This run uses the ASAP7 PDK with modified .lib files. The gates' delay, capacitance and power values were changed, so the results differ from those of the original ASAP7. The other PDK files (.lef, .gds, wire RC) are unchanged.

--- src/rtl/fifo_wr_packer.sv ---
// Write-side width packer: gathers RATIO narrow beats, LSB lane first, into one FIFO word
// and pushes it into the FIFO write port through a single holding slot.
module fifo_wr_packer #(
    parameter int unsigned IN_WIDTH  = 1,
    parameter int unsigned RATIO     = 4,
    parameter logic        PAD_BIT   = 1'b0,
    parameter int unsigned CNT_WIDTH = 16
) (
    input  logic                                wr_clk,
    input  logic                                wr_rst_n,
    input  logic                                s_valid,
    output logic                                s_ready,
    input  logic [IN_WIDTH-1:0]                 s_data,
    input  logic                                s_last,
    input  logic                                flush,
    output logic                                fifo_wr_en,
    output logic [IN_WIDTH*RATIO-1:0]           fifo_wr_data,
    input  logic                                fifo_full,
    output logic [$clog2(RATIO)-1:0]            lane_idx,
    output logic [CNT_WIDTH-1:0]                frame_cnt
);

    localparam int unsigned DATA_WIDTH = IN_WIDTH * RATIO;
    localparam int unsigned LANE_W     = $clog2(RATIO);

    typedef logic [LANE_W-1:0] lane_t;

    logic [DATA_WIDTH-1:0] acc_q, acc_d;
    lane_t                 lane_q, lane_d;
    logic [DATA_WIDTH-1:0] out_word_q, out_word_d;
    logic                  out_last_q, out_last_d;
    logic                  out_vld_q, out_vld_d;
    logic [CNT_WIDTH-1:0]  frame_cnt_q, frame_cnt_d;

    logic                  take;
    logic                  accept;
    logic                  lane_full;
    logic                  close;
    logic [DATA_WIDTH-1:0] closed_word;

    assign take         = out_vld_q && !fifo_full;
    assign s_ready      = !out_vld_q || take;
    assign accept       = s_valid && s_ready;
    assign lane_full    = (lane_q == lane_t'(RATIO - 1));
    assign fifo_wr_en   = take;
    assign fifo_wr_data = out_word_q;
    assign lane_idx     = lane_q;
    assign frame_cnt    = frame_cnt_q;

    // A flush without a beat only closes when lanes are pending and the slot can take the word.
    assign close = (accept && (lane_full || s_last || flush)) ||
                   (flush && (lane_q != '0) && s_ready);

    // Lanes below lane_q come from acc, the current lane from the new beat, the rest are padded.
    always_comb begin
        closed_word = '0;
        for (int i = 0; i < RATIO; i++) begin
            if (lane_t'(i) < lane_q) begin
                closed_word[i*IN_WIDTH +: IN_WIDTH] = acc_q[i*IN_WIDTH +: IN_WIDTH];
            end else if (accept && (lane_t'(i) == lane_q)) begin
                closed_word[i*IN_WIDTH +: IN_WIDTH] = s_data;
            end else begin
                closed_word[i*IN_WIDTH +: IN_WIDTH] = {IN_WIDTH{PAD_BIT}};
            end
        end
    end

    always_comb begin
        acc_d       = acc_q;
        lane_d      = lane_q;
        out_word_d  = out_word_q;
        out_last_d  = out_last_q;
        out_vld_d   = out_vld_q;
        frame_cnt_d = frame_cnt_q;

        if (take) begin
            out_vld_d = 1'b0;
            if (out_last_q) begin
                frame_cnt_d = frame_cnt_q + CNT_WIDTH'(1);
            end
        end

        if (close) begin
            out_word_d = closed_word;
            out_last_d = accept && s_last;
            out_vld_d  = 1'b1;
            acc_d      = '0;
            lane_d     = '0;
        end else if (accept) begin
            acc_d[lane_q*IN_WIDTH +: IN_WIDTH] = s_data;
            lane_d = lane_q + lane_t'(1);
        end
    end

    always_ff @(posedge wr_clk or negedge wr_rst_n) begin
        if (!wr_rst_n) begin
            acc_q       <= '0;
            lane_q      <= '0;
            out_word_q  <= '0;
            out_last_q  <= 1'b0;
            out_vld_q   <= 1'b0;
            frame_cnt_q <= '0;
        end else begin
            acc_q       <= acc_d;
            lane_q      <= lane_d;
            out_word_q  <= out_word_d;
            out_last_q  <= out_last_d;
            out_vld_q   <= out_vld_d;
            frame_cnt_q <= frame_cnt_d;
        end
    end

endmodule

--- config.mk ---
export PLATFORM = asap7
export DESIGN_NAME = fifo_wr_packer
export DESIGN_NICKNAME = d
export VERILOG_FILES = /design/src/rtl/fifo_wr_packer.sv
export SDC_FILE = /design/constraint.sdc
export NUM_CORES = 1
export LEC_CHECK = 0
export BUFFER_PORTS_ARGS = -buffer_cell BUFx4_ASAP7_75t_R
export CAP_MARGIN = 20
export CORE_MARGIN = 2
export CORE_UTILIZATION = 30
export CORNER = TC
export CTS_CLUSTER_SIZE = 8
export DETAILED_ROUTE_END_ITERATION = 7
export PLACE_DENSITY = 0.56
export SLEW_MARGIN = 20
export SYNTH_ARGS = -nofsm -noshare
export SYNTH_HDL_FRONTEND = slang
export SYNTH_SLANG_ARGS = --single-unit
export TC_NLDM_LIB_FILES = /design/modified/asap7sc7p5t_AO_RVT_TT_nldm_211120.lib /design/modified/asap7sc7p5t_INVBUF_RVT_TT_nldm_220122.lib /design/modified/asap7sc7p5t_OA_RVT_TT_nldm_211120.lib /design/modified/asap7sc7p5t_SIMPLE_RVT_TT_nldm_211120.lib /design/modified/asap7sc7p5t_SEQ_RVT_TT_nldm_220123.lib
--- constraint.sdc ---
# times in ps, capacitances in fF
create_clock -name wr_clk -period 540 [get_ports wr_clk]
set_input_delay 108 -clock wr_clk [delete_from_list [all_inputs] [get_ports wr_clk]]
set_output_delay 108 -clock wr_clk [all_outputs]
set_load 0.5 [all_outputs]
--- asap7_excerpts/config.mk ---
# Excerpt of asap7/config.mk
# A value set with ?= is a default, which the design's own settings replace.
export DONT_USE_CELLS          = *x1p*_ASAP7* *xp*_ASAP7*
export DONT_USE_CELLS          += SDF* ICG*
export PLACE_DENSITY ?= 0.60
export MIN_ROUTING_LAYER       ?= M2
export MIN_CLK_ROUTING_LAYER   ?= M4
export MAX_ROUTING_LAYER       ?= M7
--- asap7_excerpts/tech.lef ---
# Excerpt of asap7/lef/asap7_tech_1x_201209.lef
LAYER M2
  TYPE ROUTING ;
  DIRECTION HORIZONTAL ;
  WIDTH 0.018 ;
  PITCH 0.045 0.036 ;
END M2
LAYER M3
  TYPE ROUTING ;
  DIRECTION VERTICAL ;
  PITCH 0.036 ;
  WIDTH 0.018 ;
END M3
LAYER M4
  TYPE ROUTING ;
  DIRECTION HORIZONTAL ;
  PITCH 0.048 ;
  WIDTH 0.024 ;
END M4
LAYER M5
  TYPE ROUTING ;
  DIRECTION VERTICAL ;
  PITCH 0.048 ;
  WIDTH 0.024 ;
END M5
LAYER M6
  TYPE ROUTING ;
  DIRECTION HORIZONTAL ;
  PITCH 0.064 ;
  WIDTH 0.032 ;
END M6
LAYER M7
  TYPE ROUTING ;
  DIRECTION VERTICAL ;
  PITCH 0.064 ;
  WIDTH 0.032 ;
  TYPE ROUTING ;
  DIRECTION VERTICAL ;
END M7
# Excerpt of asap7/lef/asap7sc7p5t_28_R_1x_220121a.lef
SITE asap7sc7p5t
  CLASS CORE ;
  SIZE 0.054 BY 0.270 ;
END asap7sc7p5t
--- asap7_excerpts/setRC.tcl ---
# Excerpt of asap7/setRC.tcl
# Resistance in kohm and capacitance in fF, per um of wire. Final timing uses extracted values instead.
set_layer_rc -layer M2 -resistance 4.62311E-02 -capacitance 1.84542E-01
set_layer_rc -layer M3 -resistance 3.63251E-02 -capacitance 1.53955E-01
set_layer_rc -layer M4 -resistance 2.03083E-02 -capacitance 1.89434E-01
set_layer_rc -layer M5 -resistance 1.93005E-02 -capacitance 1.71593E-01
set_layer_rc -layer M6 -resistance 1.18619E-02 -capacitance 1.76146E-01
set_layer_rc -layer M7 -resistance 1.25311E-02 -capacitance 1.47030E-01
set_wire_rc -signal -resistance 3.23151E-02 -capacitance 1.73323E-01
set_wire_rc -clock -resistance 5.13971E-02 -capacitance 1.44549E-01
--- asap7_excerpts/modified/cells.lib ---
/* modified .lib (not the original values) */
/* Excerpt of the modified library that the flow read. Cells: for some kinds of gate, the type with
   the most instances after synthesis of run 1. It also covers part of the worst setup path after
   synthesis of run 1. Delay tables are given for some arcs of that path, cut to the rows and
   columns near its slews and loads. Where several tables fit an arc's edges, the slowest sets its
   delay; tables that set no delay on this path are left out. Further tables are examples, with
   their first few index points only. All files have the units and conditions of the first.
   Everything else is left out. */
/* /design/modified/asap7sc7p5t_AO_RVT_TT_nldm_211120.lib (modified) */
library (asap7sc7p5t_AO_RVT_TT_nldm_211120) {
  delay_model : table_lookup;
  capacitive_load_unit (1,ff);
  leakage_power_unit : "1pW";
  time_unit : "1ps";
  voltage_unit : "1V";
  nom_voltage : 0.7;
  lu_table_template (delay_template_7x7_x1) {
    variable_1 : input_net_transition;
    variable_2 : total_output_net_capacitance;
  }
  cell (AOI21x1_ASAP7_75t_R) {
    area : 0.11664;
    leakage_power () {
      value : 64.7491;
    }
    pin (Y) {
      direction : output;
      function : "(!A1 * !B) + (!A2 * !B)";
      max_capacitance : 23.04;
      timing () {
        related_pin : "A1";
        timing_sense : negative_unate;
        timing_type : combinational;
        cell_rise (delay_template_7x7_x1) {
          index_1 ("5, 10");
          index_2 ("0.36, 0.72, 1.44");
          values ( \
            "10.0333, 11.9096, 15.515", \
            "11.5647, 13.4233, 17.0502" \
          );
        }
      }
    }
    pin (A1) {
      direction : input;
      capacitance : 1.1904;
    }
    pin (A2) {
      direction : input;
      capacitance : 1.03072;
    }
    pin (B) {
      direction : input;
      capacitance : 1.21378;
    }
  }
}
/* /design/modified/asap7sc7p5t_INVBUF_RVT_TT_nldm_220122.lib (modified) */
library (asap7sc7p5t_INVBUF_RVT_TT_nldm_211120) {
  lu_table_template (delay_template_7x7_x1) {
    variable_1 : input_net_transition;
    variable_2 : total_output_net_capacitance;
  }
  power_lut_template (power_template_7x7_x1) {
    variable_1 : input_transition_time;
    variable_2 : total_output_net_capacitance;
  }
  cell (BUFx6f_ASAP7_75t_R) {
    area : 0.1458;
    leakage_power () {
      value : 175.987;
    }
    pin (Y) {
      direction : output;
      function : "A";
      max_capacitance : 184.32;
      timing () {
        related_pin : "A";
        timing_sense : positive_unate;
        timing_type : combinational;
        cell_fall (delay_template_7x7_x1) {
          index_1 ("5, 10, 20, 40, 80");
          index_2 ("2.88, 5.76");
          values ( \
            "19.1855, 21.9062", \
            "21.3998, 24.1228", \
            "25.7251, 28.4095", \
            "33.0012, 35.8188", \
            "43.05, 46.1171" \
          );
        }
      }
    }
    pin (A) {
      direction : input;
      capacitance : 1.53967;
    }
  }
  cell (INVx1_ASAP7_75t_R) {
    area : 0.04374;
    leakage_power () {
      value : 41.4386;
    }
    pin (Y) {
      direction : output;
      function : "!A";
      max_capacitance : 46.08;
      timing () {
        related_pin : "A";
        timing_sense : negative_unate;
        timing_type : combinational;
        cell_rise (delay_template_7x7_x1) {
          index_1 ("5, 10, 20");
          index_2 ("0.72, 1.44, 2.88");
          values ( \
            "6.28551, 8.95554, 14.1737", \
            "7.91642, 10.5705, 15.7547", \
            "10.5498, 13.8944, 19.2598" \
          );
        }
      }
      internal_power () {
        related_pin : "A";
        rise_power (power_template_7x7_x1) {
          index_1 ("5, 10");
          index_2 ("0.72, 1.44");
          values ( \
            "0.0851032, 0.0873299", \
            "0.0813659, 0.0834666" \
          );
        }
      }
    }
    pin (A) {
      direction : input;
      capacitance : 0.917493;
    }
  }
}
/* /design/modified/asap7sc7p5t_OA_RVT_TT_nldm_211120.lib (modified) */
library (asap7sc7p5t_OA_RVT_TT_nldm_211120) {
  lu_table_template (delay_template_7x7_x1) {
    variable_1 : input_net_transition;
    variable_2 : total_output_net_capacitance;
  }
  cell (OA211x2_ASAP7_75t_R) {
    area : 0.11664;
    leakage_power () {
      value : 106.159;
    }
    pin (Y) {
      direction : output;
      function : "(A1 * B * C) + (A2 * B * C)";
      max_capacitance : 92.16;
      timing () {
        related_pin : "A1";
        timing_sense : positive_unate;
        timing_type : combinational;
        cell_rise (delay_template_7x7_x1) {
          index_1 ("5, 10");
          index_2 ("1.44, 2.88, 5.76");
          values ( \
            "30.9985, 35.9318, 44.1684", \
            "32.6588, 37.5983, 45.8251" \
          );
        }
      }
    }
    pin (A1) {
      direction : input;
      capacitance : 0.678448;
    }
    pin (A2) {
      direction : input;
      capacitance : 0.718502;
    }
    pin (B) {
      direction : input;
      capacitance : 0.547399;
    }
    pin (C) {
      direction : input;
      capacitance : 0.562191;
    }
  }
}
/* /design/modified/asap7sc7p5t_SIMPLE_RVT_TT_nldm_211120.lib (modified) */
library (asap7sc7p5t_SIMPLE_RVT_TT_nldm_211120) {
  lu_table_template (delay_template_7x7_x1) {
    variable_1 : input_net_transition;
    variable_2 : total_output_net_capacitance;
  }
  power_lut_template (power_template_7x7_x1) {
    variable_1 : input_transition_time;
    variable_2 : total_output_net_capacitance;
  }
  cell (AND2x2_ASAP7_75t_R) {
    area : 0.08748;
    leakage_power () {
      value : 113.837;
    }
    pin (Y) {
      direction : output;
      function : "(A * B)";
      max_capacitance : 92.16;
      timing () {
        related_pin : "A";
        timing_sense : positive_unate;
        timing_type : combinational;
        cell_rise (delay_template_7x7_x1) {
          index_1 ("5, 10");
          index_2 ("1.44, 2.88");
          values ( \
            "16.8746, 19.9862", \
            "17.9264, 21.0287" \
          );
        }
      }
    }
    pin (A) {
      direction : input;
      capacitance : 0.579991;
    }
    pin (B) {
      direction : input;
      capacitance : 0.631586;
    }
  }
  cell (NAND2x1_ASAP7_75t_R) {
    area : 0.08748;
    leakage_power () {
      value : 53.8289;
    }
    pin (Y) {
      direction : output;
      function : "(!A) + (!B)";
      max_capacitance : 46.08;
      timing () {
        related_pin : "A";
        timing_sense : negative_unate;
        timing_type : combinational;
        cell_rise (delay_template_7x7_x1) {
          index_1 ("5, 10, 20");
          index_2 ("0.72, 1.44, 2.88");
          values ( \
            "8.92431, 11.4735, 16.4456", \
            "10.3995, 13.0324, 17.9879", \
            "13.5456, 16.1289, 21.1458" \
          );
        }
      }
    }
    pin (A) {
      direction : input;
      capacitance : 1.12881;
    }
    pin (B) {
      direction : input;
      capacitance : 1.12898;
    }
  }
  cell (NOR2x1_ASAP7_75t_R) {
    area : 0.08748;
    leakage_power () {
      value : 65.6502;
    }
    pin (Y) {
      direction : output;
      function : "(!A * !B)";
      max_capacitance : 46.08;
      timing () {
        related_pin : "A";
        timing_sense : negative_unate;
        timing_type : combinational;
        cell_rise (delay_template_7x7_x1) {
          index_1 ("5, 10, 20");
          index_2 ("0.72, 1.44, 2.88");
          values ( \
            "9.49606, 12.3667, 18.0219", \
            "11.0345, 13.9278, 19.6124", \
            "13.4771, 16.6966, 22.4117" \
          );
        }
      }
    }
    pin (A) {
      direction : input;
      capacitance : 1.07146;
    }
    pin (B) {
      direction : input;
      capacitance : 1.08838;
    }
  }
  cell (OR3x1_ASAP7_75t_R) {
    area : 0.08748;
    leakage_power () {
      value : 60.2598;
    }
    pin (Y) {
      direction : output;
      function : "(A) + (B) + (C)";
      max_capacitance : 46.08;
    }
    pin (A) {
      direction : input;
      capacitance : 0.65066;
    }
    pin (B) {
      direction : input;
      capacitance : 0.608368;
    }
    pin (C) {
      direction : input;
      capacitance : 0.608683;
    }
  }
  cell (OR4x1_ASAP7_75t_R) {
    area : 0.10206;
    pin (Y) {
      direction : output;
      function : "(A) + (B) + (C) + (D)";
      max_capacitance : 46.08;
      timing () {
        related_pin : "B";
        timing_sense : positive_unate;
        timing_type : combinational;
        cell_fall (delay_template_7x7_x1) {
          index_1 ("10, 20");
          index_2 ("1.44, 2.88");
          values ( \
            "37.4623, 43.7276", \
            "39.524, 45.7887" \
          );
        }
      }
    }
    pin (A) {
      direction : input;
      capacitance : 0.655793;
    }
    pin (B) {
      direction : input;
      capacitance : 0.60704;
    }
    pin (C) {
      direction : input;
      capacitance : 0.602555;
    }
    pin (D) {
      direction : input;
      capacitance : 0.623955;
    }
  }
  cell (OR4x2_ASAP7_75t_R) {
    area : 0.11664;
    pin (Y) {
      direction : output;
      function : "(A) + (B) + (C) + (D)";
      max_capacitance : 92.16;
      timing () {
        related_pin : "D";
        timing_sense : positive_unate;
        timing_type : combinational;
        cell_fall (delay_template_7x7_x1) {
          index_1 ("10, 20");
          index_2 ("1.44, 2.88, 5.76");
          values ( \
            "44.1603, 48.6414, 55.6806", \
            "45.9289, 50.3959, 57.4485" \
          );
        }
      }
    }
    pin (A) {
      direction : input;
      capacitance : 0.653677;
    }
    pin (B) {
      direction : input;
      capacitance : 0.606735;
    }
    pin (C) {
      direction : input;
      capacitance : 0.603156;
    }
    pin (D) {
      direction : input;
      capacitance : 0.622312;
    }
  }
  cell (OR5x1_ASAP7_75t_R) {
    area : 0.11664;
    pin (Y) {
      direction : output;
      function : "(A) + (B) + (C) + (D) + (E)";
      max_capacitance : 46.08;
      timing () {
        related_pin : "E";
        timing_sense : positive_unate;
        timing_type : combinational;
        cell_fall (delay_template_7x7_x1) {
          index_1 ("5, 10");
          index_2 ("1.44, 2.88, 5.76");
          values ( \
            "47.4865, 54.3683, 65.6404", \
            "48.4984, 55.4201, 66.6882" \
          );
        }
      }
    }
    pin (A) {
      direction : input;
      capacitance : 0.568327;
    }
    pin (B) {
      direction : input;
      capacitance : 0.516634;
    }
    pin (C) {
      direction : input;
      capacitance : 0.514807;
    }
    pin (D) {
      direction : input;
      capacitance : 0.5155;
    }
    pin (E) {
      direction : input;
      capacitance : 0.556538;
    }
  }
  cell (TIEHIx1_ASAP7_75t_R) {
    area : 0.04374;
    leakage_power () {
      value : 0.482258;
    }
    pin (H) {
      direction : output;
      function : "1";
    }
  }
  cell (XNOR2x1_ASAP7_75t_R) {
    area : 0.17496;
    pin (Y) {
      direction : output;
      function : "(A * B) + (!A * !B)";
      max_capacitance : 46.08;
      timing () {
        related_pin : "B";
        timing_sense : negative_unate;
        timing_type : combinational;
        when : "!A";
        cell_rise (delay_template_7x7_x1) {
          index_1 ("5, 10, 20, 40");
          index_2 ("0.72, 1.44");
          values ( \
            "10.023, 12.9068", \
            "11.3878, 14.284", \
            "13.8335, 16.9277", \
            "17.3701, 21.0452" \
          );
        }
      }
    }
    pin (A) {
      direction : input;
      capacitance : 2.27934;
    }
    pin (B) {
      direction : input;
      capacitance : 2.27453;
    }
  }
  cell (XNOR2x2_ASAP7_75t_R) {
    area : 0.16038;
    leakage_power () {
      value : 219.979;
    }
    pin (Y) {
      direction : output;
      function : "(A * B) + (!A * !B)";
      max_capacitance : 92.16;
      internal_power () {
        related_pin : "B";
        when : "!A";
        rise_power (power_template_7x7_x1) {
          index_1 ("5, 10, 20");
          index_2 ("1.44, 2.88, 5.76");
          values ( \
            "0.440722, 0.447776, 0.454708", \
            "0.437159, 0.44392, 0.450599", \
            "0.431912, 0.438673, 0.445731" \
          );
        }
      }
    }
    pin (A) {
      direction : input;
      capacitance : 1.45898;
    }
    pin (B) {
      direction : input;
      capacitance : 1.41052;
    }
  }
}
/* /design/modified/asap7sc7p5t_SEQ_RVT_TT_nldm_220123.lib (modified) */
library (asap7sc7p5t_SEQ_RVT_TT_nldm_220123) {
  lu_table_template (delay_template_7x7) {
    variable_1 : input_net_transition;
    variable_2 : total_output_net_capacitance;
  }
  power_lut_template (passive_power_template_7x1) {
    variable_1 : input_transition_time;
  }
  cell (DFFASRHQNx1_ASAP7_75t_R) {
    area : 0.37908;
    leakage_power () {
      value : 164.476;
    }
    pin (QN) {
      direction : output;
      function : "IQN";
      max_capacitance : 46.08;
      timing () {
        related_pin : "CLK";
        timing_sense : non_unate;
        timing_type : rising_edge;
        cell_rise (delay_template_7x7) {
          index_1 ("5, 10, 20");
          index_2 ("0.72, 1.44, 2.88");
          values ( \
            "54.876, 60.4257, 69.5517", \
            "56.7214, 62.2693, 71.4015", \
            "60.3117, 65.8781, 75.0005" \
          );
        }
      }
    }
    pin (CLK) {
      direction : input;
      capacitance : 0.666575;
      internal_power () {
        when : "(!D * !RESETN * !SETN * !QN)";
        rise_power (passive_power_template_7x1) {
          index_1 ("5, 10, 20");
          values ( \
            "0.269684, 0.266749, 0.26182" \
          );
        }
      }
    }
    pin (D) {
      direction : input;
      capacitance : 0.808818;
    }
    pin (RESETN) {
      direction : input;
      capacitance : 1.0653;
    }
    pin (SETN) {
      direction : input;
      capacitance : 1.55441;
    }
    ff (IQN,IQNN) {
      clear : "!SETN";
      clocked_on : "CLK";
      next_state : "!D";
      preset : "!RESETN";
    }
  }
}
The following results are with the modified .lib, not the original.
# The excerpt's cells in the synthesized netlist of run 1
# synth_cell_usage
lib_cell,n,area_um2
INVx1,28,1.225
DFFASRHQNx1,27,10.235
XNOR2x2,12,1.925
OR3x1,8,0.700
NOR2x1,7,0.612
AOI21x1,5,0.583
OA211x2,5,0.583
OR4x1,4,0.408
AND2x2,4,0.350
NAND2x1,3,0.262
XNOR2x1,2,0.350
BUFx6f,2,0.292
OR4x2,2,0.233
OR5x1,1,0.117
TIEHIx1,1,0.044
types not in the excerpt (10),23,2.347
all cells,134,20.266

# Worst setup path after synthesis of run 1, arc by arc
# No wires, ideal clock.
# synth_launch
kind,input to register
input_arrival_ps,108.0
# synth_path_arcs
lib_cell,arc,edge_in_out,input_slew_ps,fanout,load_fF,cell_delay_ps,t_out_ps
OR5x1,E->Y,fall->fall,0.0,1,1.54,46.9,154.9
BUFx6f,A->Y,fall->fall,21.6,7,5.39,28.7,183.6
OR4x1,B->Y,fall->fall,13.4,1,1.54,38.6,222.2
BUFx6f,A->Y,fall->fall,19.6,7,5.58,28.1,250.3
OR4x2,D->Y,fall->fall,13.5,1,2.27,47.4,297.6
XNOR2x1,B->Y,fall->rise,19.8,1,0.81,14.2,311.8
# synth_path_end
t_arrival_ps,311.8
required_time_ps,511.4
slack_ps,199.6

The following results are with the modified .lib, not the original.
==> impl_metrics.ini, run 1 <==
[timing]
setup_viol = 0
max_freq_ghz = 2.569
maxSlewHeadroom = 0.6636
slew_viol_final = 0
timing.final.crit_share = 0.7210
tns_ps = 0
tightest_slew_ps = 107.6
hold_violations = 0
fin_crit_ps = 389.3
skew_ps = 12.03
rsz0062_at_grt = no

[finish]
drive_gt1_frac = 0.3526
area_growth_pct = 28.35
layout_common_cells = 30 x BUFx4, 28 x INVx1, 27 x DFFASRHQNx1, 27 x TIEHIx1, 12 x XNOR2x2
fin_cells = 248
fin_area_um2 = 26.01
fill_cells = 344
fin_util = 0.4074
nets = 198
n_antenna_cell = 0
final_common_cell = BUFx4

[routing]
drt_iter0_markers = 49
post_drt_wl_per_cell_um = 1.532
drt-total-wl_um = 380
drc_errors = 0
first_pass_iters = 3
route.vias.total = 1350
viasPerCell = 5.444
antenna_left = 0

[clock_network]
cts_buffer_depth = 2
cts_resized = 0
htreeDepth = 1
cts_tree = done
cts.clk_slew.worst_paths_ps = 83
ctsHoldBuffers = 0
cts_buffers = 3
cts_root_buffer = BUFx2
clock_latency_ps = 77
cts_setup_buffers = 0
clock_sinks = 27

[placed_design]
port_buffers = 30
dp_cells = 244
place_area_um2 = 25.70
dp_hpwl_um = 298.7
gp_congestion = 0.5234

[setup_path]
arrival_ps = 281
cpLargestDelayFamily = flip-flops
start_kind = register
endpoint_kind = output pin
cp.required_ps = 432
critPathKind = reg2out
r2r-end = frame_cnt[13]$_DFFE_PN0P_
max_stage_delay_ps = 116
crit_path_start = lane_idx[1]$_DFFE_PN0P_
r2r_start = out_vld_q$_DFFE_PN0P_
critPathCapture = lane_idx[1]
crit_chain = INVx1 -> BUFx4
worstPathMaxFanout = 8
crit_slowest_cell = DFFASRHQNx1
crit_buf_inv = 2
cp.depth = 2
rr_worst_depth = 4
rrSetupSlack_ps = 204

[power]
powerDensity_nw_per_um2 = 7030
p_leak_uw = 0.01005
ir_worst_vdd_v = 0.001576

[outcome]
status = completed

[global_routing]
gr-total-overflow = 0
gr-usage-all-layers = 0.03133
grt_pass1_vias = 1224
grt_pass1_wl_um = 617
grt_max_degree = 28

[floorplanning]
die_w_um = 12.22
die_area_um2 = 149.3
core_area_um2 = 63.85
die_height_um = 12.22
start_util = 0.3174
num_rows = 29
ios = 31

[logic_synthesis]
synth_seq_cells = 27
synth.distinct_cells = 25
synth.area.top_cells = DFFASRHQNx1 51%, XNOR2x2 9.5%, INVx1 6.0%, OR3x1 3.5%, NOR2x1 3.0%
synth_top_cell_area_share = 0.5050
yosys_warnings = 1
syn_area_um2 = 20.27
synth_area_leader_cell = DFFASRHQNx1
postSynthCellCount = 134
avgSynthCellArea_um2 = 0.1512
synth-seq-area-share = 0.5050

[job]
cap_violations = 0

[hold_path]
hold_class = in2async
[registers in the layout (all words and copies together) (netlist names)]
| register | count |
|---|---|
| lane_idx | 2 |
| frame_cnt | 16 |
| fifo_wr_data | 4 |
| out_last_q | 1 |
| acc_q | 3 |
| out_vld_q | 1 |
[logic make-up (layout without fill, tap and decap cells)]
kind of cell | Yosys count | in the layout | synth area share
AOI/OAI and AO/OA | 25 | 25 | 0.1396
xor gates and xnor gates | 14 | 14 | 0.1122
buffers and inverters | 32 | 62 | 0.08273
DFF | 27 | 27 | 0.5050
other | 1 | 27 | 0.002158
and+or+nand+nor | 35 | 35 | 0.1583
[report_power, final]
group          switching (uW)  internal (uW)
logic                    32.9           33.0
clock network            25.7           4.57
registers                16.8           69.8
[how the worst min path moves through the flow]
stage	start	end	slack, ps	cells past startpoint
2_1_floorplan	frame_cnt[15]$_DFFE_PN0P_	frame_cnt[15]$_DFFE_PN0P_	72	2
3_3_place_gp	frame_cnt[15]$_DFFE_PN0P_	frame_cnt[15]$_DFFE_PN0P_	74	2
3_5_place_dp	frame_cnt[15]$_DFFE_PN0P_	frame_cnt[15]$_DFFE_PN0P_	74	2
4_1_cts	wr_rst_n	frame_cnt[11]$_DFFE_PN0P_	39	1
5_1_grt	wr_rst_n	frame_cnt[12]$_DFFE_PN0P_	36	1
6_report	wr_rst_n	frame_cnt[11]$_DFFE_PN0P_	35	1
[metrics by stage]
stage	setup WS, ps	total power, uW	hold slack [ps]
final	150.7	182.8	35.32
after CTS	148.6	185.5	39.43
after global routing	141.3	191.2	35.63
after global placement	164.1	155.9	74.10
after floorplan	199.6	131.1	72.18
after detailed placement	162.6	156.0	74.41
[Yosys cell counts]
master and instances:
OR4x1 4, OR3x1 8, OR5x1 1, AO221x2 1, OA22x2 1, AO21x1 3, BUFx2 1, NOR2x1 7
AO32x1 3, AOI21x1 5, INVx1 28, OR2x2 3, DFFASRHQNx1 27, AND2x2 4, NAND2x1 3, BUFx3 1
OR4x2 2, TIEHIx1 1, XNOR2x1 2, OA211x2 5, AND3x1 3, OA21x2 5, XNOR2x2 12, OAI21x1 2
BUFx6f 2
[routing by layer]
layer / routed length [um] / share of wire / up-vias / global-route usage
M1: - / - / 516 / -
M2: 159 / 0.42 / 748 / 0.07200
M3: 169 / 0.44 / 74 / 0.05742
M4: 45 / 0.12 / 12 / 0.02018
M5: 6 / 0.016 / 0 / 0.003543
M6: 0 / 0 / 0 / 0
M7: 0 / 0 / - / 0
[layout make-up]
cell class                      instances  area, um2  share of cell area
Multi-Input combinational cell         74      8.311              0.3195
Clock inverter                          1    0.08748            0.003363
Tie cell                               27      1.181             0.04540
Clock buffer                            3     0.2187            0.008408
Timing Repair Buffer                   30      3.062              0.1177
Tap cell                               58      1.691             0.06502
Inverter                               28      1.225             0.04709
Sequential cell                        27      10.24              0.3935
Note: power is estimated with default switching activity, not from simulation.
==> run 2, diff against run 1 <==
==> constraint.sdc (replaced) <==
# times in ps, capacitances in fF
create_clock -name wr_clk -period 405 [get_ports wr_clk]
set_input_delay 81 -clock wr_clk [delete_from_list [all_inputs] [get_ports wr_clk]]
set_output_delay 81 -clock wr_clk [all_outputs]
set_load 0.5 [all_outputs]
The following results are with the modified .lib, not the original.
==> impl_metrics.ini, run 2 (synthesized netlist as in run 1, its figures left out) <==
[setup_path]
start_kind = register
endpoint_kind = output pin
critPathKind = reg2out
arrival_ps = 282
cp.required_ps = 324
worstPathMaxFanout = 8

[clock_network]
clock_sinks = 27
cts_root_buffer = BUFx2
htreeDepth = 1
cts_resized = 0
cts_buffers = 3
cts.clk_slew.worst_paths_ps = 77
cts_buffer_depth = 2
clock_latency_ps = 75
ctsHoldBuffers = 0
cts_tree = done
cts_setup_buffers = 0

[routing]
post_drt_wl_per_cell_um = 1.512
route.vias.total = 1309
antenna_left = 0
first_pass_iters = 2
drt_iter0_markers = 47
viasPerCell = 5.278
drc_errors = 0
drt-total-wl_um = 375

[floorplanning]
die_w_um = 12.22
num_rows = 29
die_area_um2 = 149.3
start_util = 0.3174
core_area_um2 = 63.85
die_height_um = 12.22
ios = 31

[timing]
rsz0062_at_grt = no
timing.final.crit_share = 0.8965
hold_violations = 0
setup_viol = 0
skew_ps = 9.778
tightest_slew_ps = 111.8
finalWorstSetupSlack_ps = 41.92
maxSlewHeadroom = 0.6505
fin_crit_ps = 363.1
max_freq_ghz = 2.754
slew_viol_final = 0
tns_ps = 0

[global_routing]
gr-total-overflow = 0
grt_pass1_wl_um = 613
grt_pass1_vias = 1206
gr-usage-all-layers = 0.03125
grt_max_degree = 28

[finish]
fin_cells = 248
layout_common_cells = 30 x BUFx4, 28 x INVx1, 27 x DFFASRHQNx1, 27 x TIEHIx1, 12 x XNOR2x2
area_growth_pct = 28.35
final_common_cell = BUFx4
drive_gt1_frac = 0.3526
fin_util = 0.4074
nets = 198
n_antenna_cell = 0
largest_reg_flops = 16

[power]
totalPowerFinal_uw = 243.2
powerDensity_nw_per_um2 = 9351
ir_worst_vdd_v = 0.002198
p_leak_uw = 0.01005

[placed_design]
dp_cells = 244
post-place-ws_ps = 54.44
port_buffers = 30
gp_congestion = 0.5308
dp_hpwl_um = 298.3

[job]
cap_violations = 0

[outcome]
status = completed

[hold_path]
hold_class = in2async
[run 2: cell counts in the layout (fill, tap and decap cells not counted)]
Identical to the previous run, type by type.
[run 2: stage by stage]
stage / hold slack, ps / cell area, um2
after CTS: 13.67 / 26.01
final: 11.80 / 26.01
after global placement: 74.07 / 25.70
after global routing: 9.553 / 26.01
after detailed placement: 73.98 / 25.70
after floorplan: 58.36 / 21.40
[run 2: routing by layer]
layer | vias up | GRT usage | routed length [um]
M7 | - | 0 | 0
M6 | 0 | 0 | 0
M5 | 0 | 0.004088 | 6
M4 | 14 | 0.01753 | 32
M3 | 53 | 0.05539 | 166
M2 | 726 | 0.07587 | 169
M1 | 516 | - | -
[run 2: worst paths after layout]
| check | start | endpoint | slack, ps | depth (start not counted) |
|---|---|---|---|---|
| worst min-delay path | wr_rst_n | frame_cnt[15]$_DFFE_PN0P_ | 12 | 1 |
| min in group wr_clk | fifo_full | out_vld_q$_DFFE_PN0P_ | 32 | 3 |
| worst min register to register | frame_cnt[15]$_DFFE_PN0P_ | frame_cnt[15]$_DFFE_PN0P_ | 72 | 2 |
| max in group asynchronous | wr_rst_n | frame_cnt[10]$_DFFE_PN0P_ | 356 | 1 |
| worst max-delay path | lane_idx[1]$_DFFE_PN0P_ | lane_idx[1] | 42 | 2 |
| worst max register to register | out_vld_q$_DFFE_PN0P_ | frame_cnt[12]$_DFFE_PN0P_ | 65 | 4 |
[run 2: critical path: stages (launching register included)]
cell and delay (ps):
DFFASRHQNx1 115, INVx1 46, BUFx4 45
[run 2: power by group]
part / switching, uW / internal (uW) / total, uW
clock network: 33.6 / 6.09 / 39.7
logic: 44.1 / 44.0 / 88.1
registers: 22.3 / 93.1 / 115
total: 100 / 143 / 243
[run 2: area by class of cell]
type / instances / area, um2
Tie cell: 27 / 1.181
Multi-Input combinational cell: 74 / 8.311
Inverter: 28 / 1.225
Timing Repair Buffer: 30 / 3.062
Tap cell: 58 / 1.691
Fill cell: 342 / 37.84
Clock buffer: 3 / 0.2187
Sequential cell: 27 / 10.24
Clock inverter: 1 / 0.08748
==> run 3, diff against run 2 <==
--- a/config.mk
+++ b/config.mk
@@ -5,7 +5,7 @@
 export SDC_FILE = /design/constraint.sdc
 export NUM_CORES = 1
 export LEC_CHECK = 0
-export BUFFER_PORTS_ARGS = -buffer_cell BUFx4_ASAP7_75t_R
+export BUFFER_PORTS_ARGS = -buffer_cell BUFx3_ASAP7_75t_R
 export CAP_MARGIN = 20
 export CORE_MARGIN = 2
 export CORE_UTILIZATION = 30
==> constraint.sdc (replaced) <==
# times in ps, capacitances in fF
create_clock -name wr_clk -period 460 [get_ports wr_clk]
set_input_delay 92 -clock wr_clk [delete_from_list [all_inputs] [get_ports wr_clk]]
set_output_delay 92 -clock wr_clk [all_outputs]
set_load 0.5 [all_outputs]
The following results are with the modified .lib, not the original.
==> impl_metrics.ini, run 3 (synthesized netlist as in run 1, its figures left out) <==
[floorplanning]
die_height_um = 12.22
die_w_um = 12.22
ios = 31
start_util = 0.3174
num_rows = 29
core_area_um2 = 63.85
die_area_um2 = 149.3

[finish]
regArea_um2 = 10.24
area_growth_pct = 26.19
final_common_cell = BUFx3
largest_reg_flops = 16
layout_common_cells = 30 x BUFx3, 28 x INVx1, 27 x DFFASRHQNx1, 27 x TIEHIx1, 12 x XNOR2x2
fin_area_um2 = 25.57
drive_gt1_frac = 0.3526
multi_input_area_um2 = 8.311
n_antenna_cell = 0
fill_cells = 334
nets = 198

[timing]
setup_viol = 0
tns_ps = 0
fin_crit_ps = 360.6
rsz0062_at_grt = no
skew_ps = 10.24
maxSlewHeadroom = 0.5856
tightest_slew_ps = 132.6
timing.final.crit_share = 0.7839
finalWorstSetupSlack_ps = 99.40
hold_violations = 0
max_freq_ghz = 2.773
slew_viol_final = 0

[setup_path]
start_kind = register
worstPathMaxFanout = 8
critPathKind = reg2out
crit_buf_inv = 2
crit_slowest_cell = DFFASRHQNx1
crit_chain = INVx1 -> BUFx3
arrival_ps = 269
cp.required_ps = 368
max_stage_delay_ps = 115
endpoint_kind = output pin
cpLargestDelayFamily = flip-flops

[job]
cap_violations = 0

[placed_design]
port_buffers = 30
gp_congestion = 0.5252
dp_hpwl_um = 295.4
place_area_um2 = 25.27
post-place-ws_ps = 108.8

[global_routing]
gr-usage-all-layers = 0.02990
grt_max_degree = 28
grt_pass1_wl_um = 583
grt_pass1_vias = 1165
gr-total-overflow = 0

[clock_network]
cts_buffer_depth = 2
cts.clk_slew.worst_paths_ps = 80
clock_latency_ps = 77
htreeDepth = 1
cts_buffers = 3
cts_resized = 0
cts_tree = done
clock_sinks = 27
cts_setup_buffers = 0
ctsHoldBuffers = 0
cts_root_buffer = BUFx2

[power]
p_leak_uw = 0.009810
ir_worst_vdd_v = 0.001557
totalPowerFinal_uw = 212.2
powerDensity_nw_per_um2 = 8299

[routing]
antenna_left = 0
drt_iter0_markers = 52
route.vias.total = 1326
dr_wl_m4_um = 45
wirelength_m2_um = 151
routed.top_layer = M5
post_drt_wl_per_cell_um = 1.488
wl_m3_um = 164
drt-total-wl_um = 369
drc_errors = 0
first_pass_iters = 2
viasPerCell = 5.347

[outcome]
status = completed

[hold_path]
hold_class = in2async
## run 3: changes by cell type in the layout (fill, tap and decap cells not counted)
cell / previous run / this run
BUFx4: 30 / 0
BUFx3: 0 / 30
## run 3: report_power, final
| part | internal (uW) | switching [uW] | total [uW] |
|---|---|---|---|
| Clock | 5.36 | 30.0 | 35.3 |
| Combinational | 36.0 | 39.4 | 75.5 |
| Sequential | 82.0 | 19.4 | 101 |
| Total | 123 | 88.8 | 212 |
## run 3: path summary, 6_finish.rpt
kind | from | to | slack [ps] | depth (start not counted)
worst min register to register | frame_cnt[15]$_DFFE_PN0P_ | frame_cnt[15]$_DFFE_PN0P_ | 72 | 2
max in group asynchronous | wr_rst_n | out_vld_q$_DFFE_PN0P_ | 400 | 1
worst min-delay path | wr_rst_n | frame_cnt[12]$_DFFE_PN0P_ | 21 | 1
worst max register to register | out_vld_q$_DFFE_PN0P_ | frame_cnt[13]$_DFFE_PN0P_ | 124 | 4
min in group wr_clk | fifo_full | out_vld_q$_DFFE_PN0P_ | 34 | 3
worst max-delay path | lane_idx[1]$_DFFE_PN0P_ | lane_idx[1] | 99 | 2
## run 3: cell type report
| type | count | share of cell area |
|---|---|---|
| clock buffers | 3 | 0.008552 |
| clock inverters | 1 | 0.003421 |
| inverters | 28 | 0.04789 |
| multi-input cells | 74 | 0.3250 |
| flip-flops and latches | 27 | 0.4002 |
| well taps | 58 | 0.06613 |
| tie cells | 27 | 0.04618 |
| repair buffers | 30 | 0.1026 |
## run 3: worst register-to-register path: cells and delay by family (launching register included)
| family | cells | stage delay, ps |
|---|---|---|
| xor+xnor | 1 | 15 |
| simple gates | 3 | 194 |
| flops | 1 | 106 |
## run 3: routing by layer
metal	vias to the layer above	track usage
M7	-	0
M6	0	0
M5	0	0.004088
M4	12	0.02071
M3	74	0.05214
M2	724	0.06986
M1	516	-
## run 3: metrics by stage
| step | hold WS, ps | cells | util |
|---|---|---|---|
| 2_1_floorplan | 69.36 | 160 | - |
| 3_3_place_gp | 74.60 | 244 | 0.3958 |
| 3_5_place_dp | 75.09 | 244 | 0.3958 |
| 4_1_cts | 22.48 | 248 | 0.4005 |
| 5_1_grt | 19.79 | 248 | 0.4005 |
| 6_report | 20.98 | 248 | 0.4005 |
